[config.mk]
export PLATFORM = ihp-sg13g2
export DESIGN_NAME = lot_access_controller_flat
export DESIGN_NICKNAME = d
export VERILOG_FILES = /design/src/rtl/lot_access_controller_pkg.sv /design/src/rtl/lot_access_controller_if.sv /design/src/rtl/lot_access_controller_gate_barrier_timer.sv /design/src/rtl/lot_access_controller.sv /design/src/flat_wrapper.sv
export SDC_FILE = /design/constraint.sdc
export NUM_CORES = 1
export LEC_CHECK = 0
export BUFFER_PORTS_ARGS = -buffer_cell sg13g2_buf_2
export CORE_UTILIZATION = 45
export CTS_BUF_LIST = sg13g2_buf_2
export CTS_CLUSTER_SIZE = 6
export DETAILED_ROUTE_END_ITERATION = 8
export PLACE_DENSITY = 0.75
export REMOVE_ABC_BUFFERS = 1
export SYNTH_ARGS = -nofsm -noshare
export SYNTH_HDL_FRONTEND = slang
export SYNTH_HIERARCHICAL = 1
export SYNTH_SLANG_ARGS = --single-unit
[constraint.sdc]
create_clock -name clk -period 1.4 [get_ports clk]
set_clock_uncertainty 0.2 [all_clocks]
set_input_delay 0.21 -clock clk [delete_from_list [all_inputs] [get_ports clk]]
set_output_delay 0.21 -clock clk [all_outputs]
set_load 0.05 [all_outputs]
[src/rtl/lot_access_controller_pkg.sv]
// Shared definitions for the parking-lot access controller: FSM encoding, count direction
// and the round-robin picker used by both the entry and the exit arbitration classes.
package lot_pkg;

   localparam logic [1:0] StArb  = 2'd0;
   localparam logic [1:0] StUpd  = 2'd1;
   localparam logic [1:0] StWait = 2'd2;

   localparam logic DIR_UP = 1'b1;
   localparam logic DIR_DN = 1'b0;

   localparam int unsigned MaxGates = 8;

   // Returns {found, index}: lowest requesting index at or after ptr, wrapping at n_gates.
   function automatic logic [3:0] rr_pick(input logic [7:0] req, input logic [2:0] ptr,
                                          input int unsigned n_gates);
      logic        found;
      logic [2:0]  idx;
      int unsigned cand;
      found = 1'b0;
      idx   = '0;
      for (int unsigned i = 0; i < MaxGates; i++) begin
         cand = (32'(ptr) + i) % n_gates;
         if (i < n_gates && !found && req[cand[2:0]]) begin
            found = 1'b1;
            idx   = cand[2:0];
         end
      end
      return {found, idx};
   endfunction

endpackage

[src/rtl/lot_access_controller_if.sv]
// Gate-event and occupancy-counter bundle between the sensor/counter side and the controller.
interface lot_access_controller_if #(
   parameter int unsigned N = 8,
   parameter int unsigned G = 2
);
   logic [G-1:0] entry_evt;
   logic [G-1:0] exit_evt;
   logic [N-1:0] count;
   logic         cnt_en;
   logic         cnt_dir;
   logic [G-1:0] gate_open;
   logic         lot_full;
   logic         underflow_err;

   modport master (
      output entry_evt, exit_evt, count,
      input  cnt_en, cnt_dir, gate_open, lot_full, underflow_err
   );

   modport slave (
      input  entry_evt, exit_evt, count,
      output cnt_en, cnt_dir, gate_open, lot_full, underflow_err
   );
endinterface

[src/rtl/lot_access_controller_gate_barrier_timer.sv]
// Per-gate barrier timer: open for exactly OPEN_CYC cycles starting with the load cycle;
// a load while open restarts the full window.
module gate_barrier_timer
   import lot_pkg::*;
#(
   parameter int unsigned OPEN_CYC = 16
) (
   input  logic clk,
   input  logic reset,
   input  logic load_i,
   output logic open_o
);
   localparam int unsigned TW = $clog2(OPEN_CYC + 1);

   logic [TW-1:0] timer_q, timer_d;

   // The load cycle itself is the first open cycle, so only OPEN_CYC-1 remain afterwards.
   always_comb begin
      timer_d = timer_q;
      if (load_i) begin
         timer_d = TW'(OPEN_CYC - 1);
      end else if (timer_q != '0) begin
         timer_d = timer_q - TW'(1);
      end
   end

   always_ff @(posedge clk) begin
      if (reset) begin
         timer_q <= '0;
      end else begin
         timer_q <= timer_d;
      end
   end

   assign open_o = load_i | (timer_q != '0);

endmodule

[src/rtl/lot_access_controller.sv]
// Arbitrates per-gate entry/exit events onto one shared occupancy counter, one update per
// three cycles, holding entries while the lot is full and driving a timed barrier per gate.
module lot_access_controller
   import lot_pkg::*;
#(
   parameter int unsigned N        = 8,
   parameter int unsigned G        = 2,
   parameter int unsigned CAP      = 200,
   parameter int unsigned OPEN_CYC = 16
) (
   input logic                    clk,
   input logic                    reset,
   lot_access_controller_if.slave bus
);
   logic [G-1:0] entry_pend_q, entry_pend_d, exit_pend_q, exit_pend_d;
   logic [G-1:0] entry_clr, exit_clr, load, gate_open;
   logic [1:0]   state_q, state_d;
   logic [2:0]   grant_id_q, grant_id_d, grant_next;
   logic [2:0]   rr_entry_q, rr_entry_d, rr_exit_q, rr_exit_d;
   logic         grant_dir_q, grant_dir_d;
   logic [3:0]   pick_entry, pick_exit;
   logic         below_cap, upd_drop;

   assign below_cap  = bus.count < N'(CAP);
   assign pick_entry = rr_pick(8'(entry_pend_q), rr_entry_q, G);
   assign pick_exit  = rr_pick(8'(exit_pend_q), rr_exit_q, G);
   assign grant_next = 3'((32'(grant_id_q) + 1) % G);

   // An exit granted against an empty lot is dropped and reported instead of counted.
   assign upd_drop = (state_q == StUpd) && (grant_dir_q == DIR_DN) && (bus.count == '0);

   always_comb begin
      state_d     = state_q;
      grant_id_d  = grant_id_q;
      grant_dir_d = grant_dir_q;
      rr_entry_d  = rr_entry_q;
      rr_exit_d   = rr_exit_q;
      entry_clr   = '0;
      exit_clr    = '0;
      case (state_q)
         StArb: begin
            if (pick_exit[3]) begin
               grant_id_d  = pick_exit[2:0];
               grant_dir_d = DIR_DN;
               exit_clr    = G'(1) << pick_exit[2:0];
               state_d     = StUpd;
            end else if (pick_entry[3] && below_cap) begin
               grant_id_d  = pick_entry[2:0];
               grant_dir_d = DIR_UP;
               entry_clr   = G'(1) << pick_entry[2:0];
               state_d     = StUpd;
            end
         end
         StUpd: begin
            if (grant_dir_q == DIR_DN) begin
               rr_exit_d = grant_next;
            end else begin
               rr_entry_d = grant_next;
            end
            state_d = StWait;
         end
         default: state_d = StArb;
      endcase
      // A pulse arriving on the bit being granted survives as a fresh pending event.
      entry_pend_d = (entry_pend_q & ~entry_clr) | bus.entry_evt;
      exit_pend_d  = (exit_pend_q & ~exit_clr) | bus.exit_evt;
   end

   always_ff @(posedge clk) begin
      if (reset) begin
         state_q      <= StArb;
         entry_pend_q <= '0;
         exit_pend_q  <= '0;
         grant_id_q   <= '0;
         grant_dir_q  <= DIR_DN;
         rr_entry_q   <= '0;
         rr_exit_q    <= '0;
      end else begin
         state_q      <= state_d;
         entry_pend_q <= entry_pend_d;
         exit_pend_q  <= exit_pend_d;
         grant_id_q   <= grant_id_d;
         grant_dir_q  <= grant_dir_d;
         rr_entry_q   <= rr_entry_d;
         rr_exit_q    <= rr_exit_d;
      end
   end

   always_comb begin
      load = '0;
      for (int g = 0; g < int'(G); g++) begin
         load[g] = (state_q == StUpd) && (grant_dir_q == DIR_UP) && (grant_id_q == 3'(g));
      end
   end

   for (genvar g = 0; g < G; g++) begin : g_gate
      gate_barrier_timer #(
         .OPEN_CYC(OPEN_CYC)
      ) u_timer (
         .clk   (clk),
         .reset (reset),
         .load_i(load[g]),
         .open_o(gate_open[g])
      );
   end

   assign bus.gate_open     = gate_open;
   assign bus.cnt_en        = (state_q == StUpd) && !upd_drop;
   assign bus.cnt_dir       = (state_q == StUpd) && !upd_drop && grant_dir_q;
   assign bus.underflow_err = upd_drop;
   assign bus.lot_full      = ~below_cap;

endmodule

[src/flat_wrapper.sv]
// flat-port wrapper written by rule: the top's interface ports become plain ports
module lot_access_controller_flat import lot_pkg::*;
#(
   parameter int unsigned N        = 8,
   parameter int unsigned G        = 2,
   parameter int unsigned CAP      = 200,
   parameter int unsigned OPEN_CYC = 16
)
  (clk, reset, bus_entry_evt, bus_exit_evt, bus_count, bus_cnt_en, bus_cnt_dir, bus_gate_open, bus_lot_full, bus_underflow_err);
  lot_access_controller_if #(.N(N), .G(G)) bus_i ();
  input logic clk;
  input logic reset;
  input wire logic [$bits(bus_i.entry_evt)-1:0] bus_entry_evt;
  input wire logic [$bits(bus_i.exit_evt)-1:0] bus_exit_evt;
  input wire logic [$bits(bus_i.count)-1:0] bus_count;
  output wire logic [$bits(bus_i.cnt_en)-1:0] bus_cnt_en;
  output wire logic [$bits(bus_i.cnt_dir)-1:0] bus_cnt_dir;
  output wire logic [$bits(bus_i.gate_open)-1:0] bus_gate_open;
  output wire logic [$bits(bus_i.lot_full)-1:0] bus_lot_full;
  output wire logic [$bits(bus_i.underflow_err)-1:0] bus_underflow_err;
  assign bus_i.entry_evt = bus_entry_evt;
  assign bus_i.exit_evt = bus_exit_evt;
  assign bus_i.count = bus_count;
  assign bus_cnt_en = bus_i.cnt_en;
  assign bus_cnt_dir = bus_i.cnt_dir;
  assign bus_gate_open = bus_i.gate_open;
  assign bus_lot_full = bus_i.lot_full;
  assign bus_underflow_err = bus_i.underflow_err;
  lot_access_controller #(.N(N), .G(G), .CAP(CAP), .OPEN_CYC(OPEN_CYC)) u_core (.clk(clk), .reset(reset), .bus(bus_i));
endmodule
==> run_results.csv, run 1 <==
group,metric,value,unit
die,start_util,48.7,%
setup_path,crit_path_end_kind,"output port",
final_layout,multiInputGateArea,864,um2
sta,tightest_slew,0.195,ns
synthesis,synth.avg_cell_area,16.7,um2
clocking,cts_buffers,5,
global_route,antenna_found_initial,0,
setup_path,cp-start-kind,"flip-flop",
clocking,htreeDepth,2,
die,rows,16,
clocking,clock_latency,0.19,ns
setup_path,path_max_fanout,3,
sta,setup_viol,0,
sta,fin_crit_sh,98.4,%
route,wirelength,3270,um
power,power,1.77,mW
global_route,grt_usage,5.03,%
sta,rsz0062_at_grt,"yes",
setup_path,crit_slowest_cell,"dfrbpq_2",
setup_path,reg2reg_slack,0.18,ns
route,antenna_left,0,
setup_path,worstSetupPathType,"reg2out",
clocking,tritoncts,"built",
die,coreArea,0.00392,mm2
route,viasPerCell,5.26,
sta,fmax,726,MHz
setup_path,crit_arrival,0.97,ns
job,drv_cap,0,
synthesis,synth_area,0.00191,mm2
route,num_vias,878,
synthesis,synth_cell_types,26,
power,max-vdd-ir-drop,6.12,mV
synthesis,synth_cells,114,
die,boundaryPins,20,
setup_path,worstPathRequired,0.99,ns
sta,timing.final.ws_setup,0.0225,ns
final_layout,drive_above_1_share,24.6,%
synthesis,synth.area.top_cells,"dfrbpq_1 (51%), a21oi_1 (6.2%), o21ai_1 (4.3%)",
final_layout,final_cell_mix,"buf_2 (22), tiehi (20), dfrbpq_1 (19)",
synthesis,seq_area_frac_synth,51.3,%
sta,drv_fanout,0,
power,power.density,727,mW/mm2
min_path,hold_path.class,"in2reg",
route,wl_per_cell,19.6,um
route,drc,0,
final_layout,seq_area,982,um2
placed_design,dp_hpwl,2490,um
setup_path,critPathMaxStageDelay,0.20,ns
final_layout,area_delta_synth_final,27.5,%
synthesis,synth_seq_cells,20,
placed_design,io_buffers,19,
clocking,clock-sinks,20,
die,tapCellCount,0,
synthesis,yosysWarnings,6,
placed_design,placed_area,0.00223,mm2
clocking,clockBufferDepth,2,
die,fp.dieH,100,um
sta,drv_slew,0,
placed_design,place_congestion,0.474,
route,drt_iter0_drc,47,
sta,report.final.hold_viol_count,0,
global_route,overflow,0,
clocking,root_buffer,"buf_2",
global_route,grt_max_degree,9,
final_layout,fin_util,62.1,%
placed_design,pre_cts_slack,0.126,ns
power,leakage,108,nW
final_layout,n_antenna_cell,0,
die,design.die.area,0.0100,mm2
sta,period_minus_slack,1.38,ns
final_layout,mostFrequentLayoutCell,"buf_2",
sta,max_slew_margin,92.2,%
setup_path,cp_cell_sequence,"nand2b_2 -> or2_1 -> inv_2 -> and2_2 -> nor3_2 -> nand2_2 -> buf_8",
synthesis,synth_top_area_cell,"dfrbpq_1",
route,dr.pass1.iters,4,
status,outcome,"completed",
synthesis,synth_top_area_share,51.3,%
final_layout,final_cell_area,0.00243,mm2
global_route,grt_pass1_vias,920,
clocking,clk_pin_slew,0.06,ns
final_layout,nNetsFinal,183,
die,die_x,100,um
final_layout,fillers,196,
global_route,grt_pass1_wl,5390,um
==> timing repair <==
action                                  CTS  global route
pin swaps                                 3             4
gates cloned                              0             0
hold endpoints to repair                  4             0
setup buffers                             3             2
hold buffers                              4             0
gates resized for setup                   7             4
endpoints found under the setup margin    2             3
==> synthesized netlist by cell type (all sizes together) <==
master and n:
xnor2 2, a21oi 13, nor4 7, inv 10, nand3b 2, tiehi 3, nand3 1, nand2 6
dfrbpq 20, or2 2, nor3 5, nand2b 4, buf 1, nor2b 4, nor2 11, or3 4
or4 1, mux2 2, o21ai 9, a221oi 2, and2 5
==> metal layers <==
layer,wire length [um],global-route usage (%),up-vias
Metal5,0,0,-
Metal4,79,0.149,0
Metal3,1340,7.42,16
Metal1,-,-,494
Metal2,1850,13.3,368
==> worst paths after layout <==
| kind | startpoint | depth (start not counted) | to |
|---|---|---|---|
| worst max-delay path | u_core/state_q[1] | 7 | bus_gate_open[1] |
| worst min register to register | u_core/g_gate[1].u_timer/timer_q[4] | 2 | u_core/g_gate[1].u_timer/timer_q[4] |
| worst max register to register | u_core/state_q[1] | 8 | u_core/g_gate[1].u_timer/timer_q[1] |
| worst min-delay path | bus_entry_evt[0] | 3 | u_core/entry_pend_q[0] |
==> final cells by class <==
class	instances	share of cell area [%]
Clock buffer	5	1.86
Timing Repair Buffer	32	13.9
Tie cell	20	5.97
Multi-Input combinational cell	80	35.5
Inverter	10	2.39
Sequential cell	20	40.3
==> power by group <==
part | internal, mW | switching [mW]
Clock | 0.0711 | 0.115
Combinational | 0.284 | 0.288
Sequential | 0.916 | 0.0964
==> sequential cells by signal (all words and copies together), names as in the netlist <==
| register | flops |
|---|---|
| u_core/g_gate.u_timer/timer_q | 10 |
| u_core/entry_pend_q | 2 |
| u_core/state_q | 2 |
| u_core/grant_id_q | 1 |
| u_core/rr_exit_q | 1 |
| u_core/grant_dir_q | 1 |
| u_core/rr_entry_q | 1 |
| u_core/exit_pend_q | 2 |
==> worst max-delay path, delay by kind of cell (launching register included) <==
family        cells  cell delay [ns]
simple gates      5             0.46
flops             1             0.20
buf+inv           2             0.14
==> logic make-up (layout without fill, tap and decap cells) <==
family / count (synthesis) / count (layout) / share of synthesized area (%)
buf+inv: 11 / 47 / 3.33
flops: 20 / 20 / 51.3
mux: 2 / 2 / 1.90
compound gates: 24 / 24 / 12.0
xor+xnor: 2 / 2 / 1.52
simple gates: 52 / 52 / 28.8
other cells: 3 / 20 / 1.14
==> stage by stage <==
stage               instances  setup TNS [ns]  hold WS [ns]
floorplan                 130          -0.169        0.0627
global placement          153               0        0.0914
detailed placement        153               0        0.0972
CTS                       165        -0.00249       0.00955
global route              167         -0.0734       0.00297
finish                    167               0        0.0199
Note: power is estimated with default switching activity, not from simulation.
==> run 2: changes to the inputs <==
--- a/config.mk
+++ b/config.mk
@@ -5,6 +5,7 @@
 export SDC_FILE = /design/constraint.sdc
 export NUM_CORES = 1
 export LEC_CHECK = 0
+export ABC_AREA = 1
 export BUFFER_PORTS_ARGS = -buffer_cell sg13g2_buf_2
 export CORE_UTILIZATION = 45
 export CTS_BUF_LIST = sg13g2_buf_2
==> constraint.sdc (replaced) <==
create_clock -name clk -period 1.7 [get_ports clk]
set_clock_uncertainty 0.2 [all_clocks]
set_input_delay 0.255 -clock clk [delete_from_list [all_inputs] [get_ports clk]]
set_output_delay 0.255 -clock clk [all_outputs]
set_load 0.05 [all_outputs]
==> run_results.csv, run 2 <==
group,metric,value,unit
clocking,clockBufferDepth,2,
sta,tightest_slew,0.196,ns
synthesis,synth.area.top_cells,"dfrbpq_1 (50%), nor2_1 (7.0%), inv_1 (6.9%)",
sta,setup_viol,0,
setup_path,path_max_fanout,3,
final_layout,drive_above_1_share,23.1,%
job,drv_cap,0,
die,design.die.area,0.0102,mm2
route,drt_iter0_drc,39,
die,coreArea,0.00423,mm2
power,power.density,639,mW/mm2
power,max-vdd-ir-drop,3.55,mV
setup_path,worstSetupPathType,"reg2out",
synthesis,synthTopCellsByCount,"inv_1 (25), dfrbpq_1 (20), nor2_1 (19)",
setup_path,crit_path_end_kind,"output port",
die,tapCellCount,0,
final_layout,fin_util,55.2,%
final_layout,n_antenna_cell,0,
synthesis,synth_top_area_cell,"dfrbpq_1",
synthesis,synth.avg_cell_area,14.0,um2
placed_design,placed_cells,177,
sta,drv_slew,0,
setup_path,worstPathRequired,1.24,ns
placed_design,pre_cts_slack,0.313,ns
sta,fmax,638,MHz
status,outcome,"completed",
final_layout,nNetsFinal,198,
synthesis,synth_most_common_cell,"inv_1",
power,leakage,128,nW
route,antenna_left,0,
final_layout,mostFrequentLayoutCell,"inv_1",
synthesis,seq_area_frac_synth,50.0,%
die,rows,17,
route,viasPerCell,4.98,
clocking,clk_pin_slew,0.06,ns
synthesis,synth_top_area_share,50.0,%
clocking,tritoncts,"built",
sta,fin_setup_tns,0,ns
sta,period_minus_slack,1.57,ns
sta,timing.final.ws_setup,0.132,ns
synthesis,dominantRegCellSynth,"dfrbpq_1",
placed_design,dp_hpwl,2480,um
route,wirelength,3050,um
global_route,overflow,0,
sta,drv_fanout,0,
synthesis,synth_cells,140,
power,power,1.49,mW
clocking,cts_setup_buffers,0,
min_path,hold_path.class,"in2reg",
final_layout,regMostFlops,"u_core/g_gate.u_timer/timer_q",
sta,max_slew_margin,92.2,%
placed_design,place_congestion,0.539,
route,dr.pass1.iters,4,
sta,fin_crit_sh,92.3,%
clocking,clock-sinks,20,
route,num_vias,907,
clocking,root_buffer,"buf_2",
clocking,clock_latency,0.19,ns
sta,rsz0062_at_grt,"yes",
route,wl_per_cell,16.8,um
global_route,grt_usage,4.65,%
global_route,grt_pass1_wl,5360,um
final_layout,final_cell_mix,"inv_1 (24), buf_2 (22), dfrbpq_1 (20), tiehi (20), nor2_1 (19)",
die,fp.dieH,101,um
clocking,cts_buffers,5,
sta,report.final.hold_viol_count,0,
clocking,htreeDepth,2,
final_layout,largest_reg_flops,10,
die,die_x,101,um
global_route,grt_pass1_vias,953,
setup_path,crit_arrival,1.11,ns
setup_path,cp-start-kind,"flip-flop",
synthesis,synth_cell_types,18,
synthesis,synth_seq_cells,20,
route,drc,0,
die,boundaryPins,20,
synthesis,yosysWarnings,6,
die,start_util,46.4,%
placed_design,io_buffers,19,
final_layout,fin_cells,182,
global_route,grt_max_degree,9,
synthesis,synth_area,0.00196,mm2
global_route,antenna_found_initial,0,
final_layout,area_delta_synth_final,18.9,%
[run 2: changes by cell type after synthesis, moves of 4 or more]
| cell | previous run | this run |
|---|---|---|
| nor2_1 | 11 | 19 |
| nor4_1 | 4 | 0 |
| nand2_1 | 6 | 15 |
| nand2_2 | 0 | 5 |
| nand3_1 | 1 | 9 |
| nor2_2 | 0 | 7 |
| inv_1 | 9 | 25 |
| o21ai_1 | 9 | 5 |
[run 2: critical path: stages, from the launching register on]
cell,delay (ns)
dfrbpq_1,0.20
inv_1,0.03
nor2_1,0.09
inv_2,0.06
nor2_2,0.07
inv_1,0.06
nor2_1,0.11
nor2_1,0.07
nand3_1,0.08
buf_4,0.14
[run 2: cells by family (layout without fill, tap and decap cells)]
group	Yosys count	in the layout	synth area share, %
DFF	20	20	50.0
other	3	20	1.11
and+or+nand+nor	73	73	33.3
AOI/OAI and AO/OA	18	18	8.33
buffers and inverters	26	51	7.31
[run 2: layout make-up]
class	count	area [um2]
Fill cell	245	1890
Timing Repair Buffer	20	200
Multi-Input combinational cell	91	816
Clock buffer	5	45.4
Inverter	26	145
Tie cell	20	145
Sequential cell	20	980
[run 2: worst paths after layout]
kind / from / endpoint / slack [ns] / cells past startpoint
worst max register to register: u_core/state_q[0] / u_core/g_gate[0].u_timer/timer_q[3] / 0.47 / 10
worst min register to register: u_core/g_gate[1].u_timer/timer_q[4] / u_core/g_gate[1].u_timer/timer_q[4] / 0.08 / 2
worst min-delay path: bus_exit_evt[0] / u_core/exit_pend_q[0] / 0.02 / 3
worst max-delay path: u_core/state_q[0] / bus_gate_open[0] / 0.13 / 9
[run 2: repair_timing]
action | in CTS | in global routing
hold buffers | 0 | 0
setup endpoints to repair | 0 | 2
resized for setup | 0 | 4
[run 2: per-layer routing]
layer	global-route usage, %	vias to the layer above	wire (um)
Metal2	12.7	382	1690
Metal3	6.77	10	1320
Metal1	-	515	-
Metal4	0	0	43
Metal5	0	-	0
[run 2: stage by stage]
stage | area [um2] | hold WS (ns)
2_1_floorplan | 2080 | 0.0532
5_1_grt | 2330 | 0.00779
3_5_place_dp | 2260 | 0.0692
4_1_cts | 2310 | 0.0120
3_3_place_gp | 2260 | 0.0668
6_report | 2330 | 0.0177
[run 2: power breakdown]
part / internal (mW) / switching, mW / total, mW
logic: 0.212 / 0.288 / 0.500
clock network: 0.0585 / 0.0958 / 0.154
registers: 0.775 / 0.0608 / 0.836
==> run 3: changes to the inputs <==
--- a/config.mk
+++ b/config.mk
@@ -15,5 +15,4 @@
 export REMOVE_ABC_BUFFERS = 1
 export SYNTH_ARGS = -nofsm -noshare
 export SYNTH_HDL_FRONTEND = slang
-export SYNTH_HIERARCHICAL = 1
 export SYNTH_SLANG_ARGS = --single-unit
==> run_results.csv, run 3 <==
group,metric,value,unit
global_route,gr-usage-metal3,6.33,%
global_route,antenna_found_initial,0,
status,outcome,"completed",
route,dr.pass1.iters,4,
power,p_clk_share,10.7,%
clocking,clock_latency,0.19,ns
final_layout,drive_above_1_share,19.7,%
final_layout,area_delta_synth_final,19.3,%
synthesis,dominantRegCellSynth,"dfrbpq_1",
placed_design,place_congestion,0.455,
route,viasPerCell,4.91,
setup_path,timing.rr.end,"u_core.g_gate[1].u_timer.timer_q[0]",
sta,tightest_slew,0.147,ns
global_route,grt_max_degree,8,
power,internal_power,1.03,mW
power,power.switching,453,uW
sta,report.final.hold_viol_count,0,
sta,max_slew_margin,94.1,%
synthesis,synth_area,0.00191,mm2
power,swShare,30.7,%
route,drc,0,
setup_path,worstPathRequired,1.24,ns
sta,hold_ws,0.0250,ns
die,coreArea,0.00392,mm2
clocking,root_buffer,"buf_2",
final_layout,mostFrequentLayoutCell,"buf_2",
final_layout,largest_reg_flops,10,
setup_path,reg2reg_slack,0.55,ns
synthesis,seq_area_frac_synth,51.3,%
sta,drv_fanout,0,
setup_path,worstSetupPathType,"reg2out",
sta,setup_viol,0,
global_route,overflow,0,
setup_path,path_max_fanout,7,
global_route,grt_use_metal4,0,%
min_path,hold_path_end,"u_core.entry_pend_q[1]",
sta,fin_setup_tns,0,ns
final_layout,fillers,236,
route,wirelength,3010,um
power,power.density,649,mW/mm2
global_route,grt_pass1_vias,886,
clocking,clock-sinks,20,
die,rows,16,
placed_design,dp_hpwl,2430,um
sta,rsz0062_at_grt,"no",
synthesis,synth_most_common_cell,"inv_1",
synthesis,synth.avg_cell_area,14.1,um2
route,wl_metal3,1240,um
final_layout,final_cell_mix,"buf_2 (24), inv_1 (22), dfrbpq_1 (20), tiehi (20), nor2_1 (19)",
global_route,grt_usage,4.75,%
route,num_vias,874,
route,wl_metal4,36,um
synthesis,synth_top_area_share,51.3,%
synthesis,yosysWarnings,1,
synthesis,synth_cell_types,23,
route,wl_per_cell,16.9,um
clocking,cts_setup_buffers,0,
job,drv_cap,0,
synthesis,synth_seq_cells,20,
setup_path,reg2reg_depth,7,
clocking,htreeDepth,2,
final_layout,n_antenna_cell,0,
setup_path,crit_arrival,1.08,ns
die,fp.dieH,100,um
global_route,grt_pass1_wl,4950,um
die,tapCellCount,0,
final_layout,fin_util,58.1,%
synthesis,synth_top_area_cell,"dfrbpq_1",
route,drt_iter0_drc,29,
synthesis,synthTopCellsByCount,"inv_1 (22), dfrbpq_1 (20), nor2_1 (20)",
min_path,hold_depth,3,
die,die_x,100,um
global_route,grt.busiest_layer,"Metal2",
setup_path,reg2reg_from,"u_core.state_q[1]",
global_route,grt_use_metal2,13.6,%
sta,fin_crit_sh,90.2,%
placed_design,io_buffers,19,
setup_path,crit_path_end_kind,"output port",
die,start_util,48.7,%
power,combPwrFrac,33.7,%
clocking,clockBufferDepth,2,
sta,fmax,652,MHz
clocking,tritoncts,"built",
die,design.die.area,0.0100,mm2
setup_path,cp-start-kind,"flip-flop",
sta,period_minus_slack,1.53,ns
placed_design,pre_cts_slack,0.356,ns
route,antenna_left,0,
synthesis,synth.area.top_cells,"dfrbpq_1 (51%), nor2_1 (7.6%), nand2_1 (6.8%)",
final_layout,regMostFlops,"u_core.g_gate.u_timer.timer_q",
clocking,cts_buffers,5,
power,max-vdd-ir-drop,5.50,mV
synthesis,synth_cells,135,
min_path,hold_path.class,"in2reg",
die,boundaryPins,20,
min_path,hp-start,"bus_entry_evt[1]",
power,seqPwrFrac,55.5,%
route,wl_metal2,1740,um
sta,timing.final.ws_setup,0.166,ns
sta,drv_slew,0,
final_layout,nNetsFinal,194,
clocking,clk_pin_slew,0.06,ns
power,leakage,108,nW
-- run 3: cell count changes in the layout (fill, tap and decap cells not counted), sizes merged, moves of 2 or more --
cell   change
buf        +2
nand3      -5
nor3       +4
xnor2      +3
nor2b      -4
a21oi      -2
-- run 3: through the flow --
| stage | cell area [um2] | power (mW) | instances |
|---|---|---|---|
| finish | 2280 | 1.48 | 178 |
| global route | 2280 | 1.57 | 178 |
| CTS | 2260 | 1.48 | 177 |
| detailed placement | 2210 | 1.33 | 172 |
| global placement | 2210 | 1.31 | 172 |
| floorplan | 2020 | 1.21 | 150 |
-- run 3: worst max-delay path by stage --
stage                                             start               end  slack, ns  cells after the start
floorplan                                  bus_count[5]        bus_cnt_en       0.31                      5
global placement                      u_core.state_q[1]  bus_gate_open[1]       0.40                      8
detailed placement  u_core.g_gate[1].u_timer.timer_q[0]  bus_gate_open[1]       0.36                      7
CTS                 u_core.g_gate[1].u_timer.timer_q[0]  bus_gate_open[1]       0.13                      7
global route                          u_core.state_q[1]  bus_gate_open[1]       0.01                      8
finish                                u_core.state_q[1]  bus_gate_open[1]       0.17                      8
-- run 3: repair_timing --
| item | CTS | global route |
|---|---|---|
| endpoints found under the setup margin | 0 | 1 |
| hold buffers | 0 | 1 |
| hold endpoints to repair | 0 | 1 |
| gates resized for setup | 0 | 1 |
-- run 3: layer usage --
| layer | vias up | share of wire (%) |
|---|---|---|
| Metal5 | - | 0 |
| Metal2 | 364 | 58 |
| Metal1 | 498 | - |
| Metal3 | 12 | 41 |
| Metal4 | 0 | 1.2 |
-- run 3: cell families after synthesis --
family / Yosys count / share of synthesized area, %
AOI/OAI and AO/OA: 16 / 7.60
xor gates and xnor gates: 3 / 2.28
buffers and inverters: 29 / 9.13
DFF: 20 / 51.3
other: 1 / 0.380
and+or+nand+nor: 66 / 29.3
-- run 3: power groups by stage --
stage | registers (mW) | logic, mW | clock network (mW)
after detailed placement | 0.833 | 0.497 | 0
after CTS | 0.821 | 0.499 | 0.163
after floorplan | 0.821 | 0.388 | 0
after global placement | 0.827 | 0.480 | 0
final | 0.821 | 0.499 | 0.158
after global routing | 0.826 | 0.565 | 0.182
-- run 3: worst max-delay path: stages, from the launching register on --
cell,delay [ns]
dfrbpq_1,0.21
inv_4,0.03
nand2_2,0.06
nor2_2,0.12
inv_2,0.05
nor2_2,0.13
nor2_2,0.11
inv_1,0.04
buf_2,0.14
-- run 3: cell type report --
| type | count | area, um2 | share of cell area (%) |
|---|---|---|---|
| Clock buffer | 5 | 45.4 | 1.99 |
| Timing Repair Buffer | 23 | 210 | 9.24 |
| Tie cell | 20 | 145 | 6.37 |
| Sequential cell | 20 | 980 | 43.0 |
| Multi-Input combinational cell | 85 | 751 | 33.0 |
| Inverter | 25 | 145 | 6.37 |
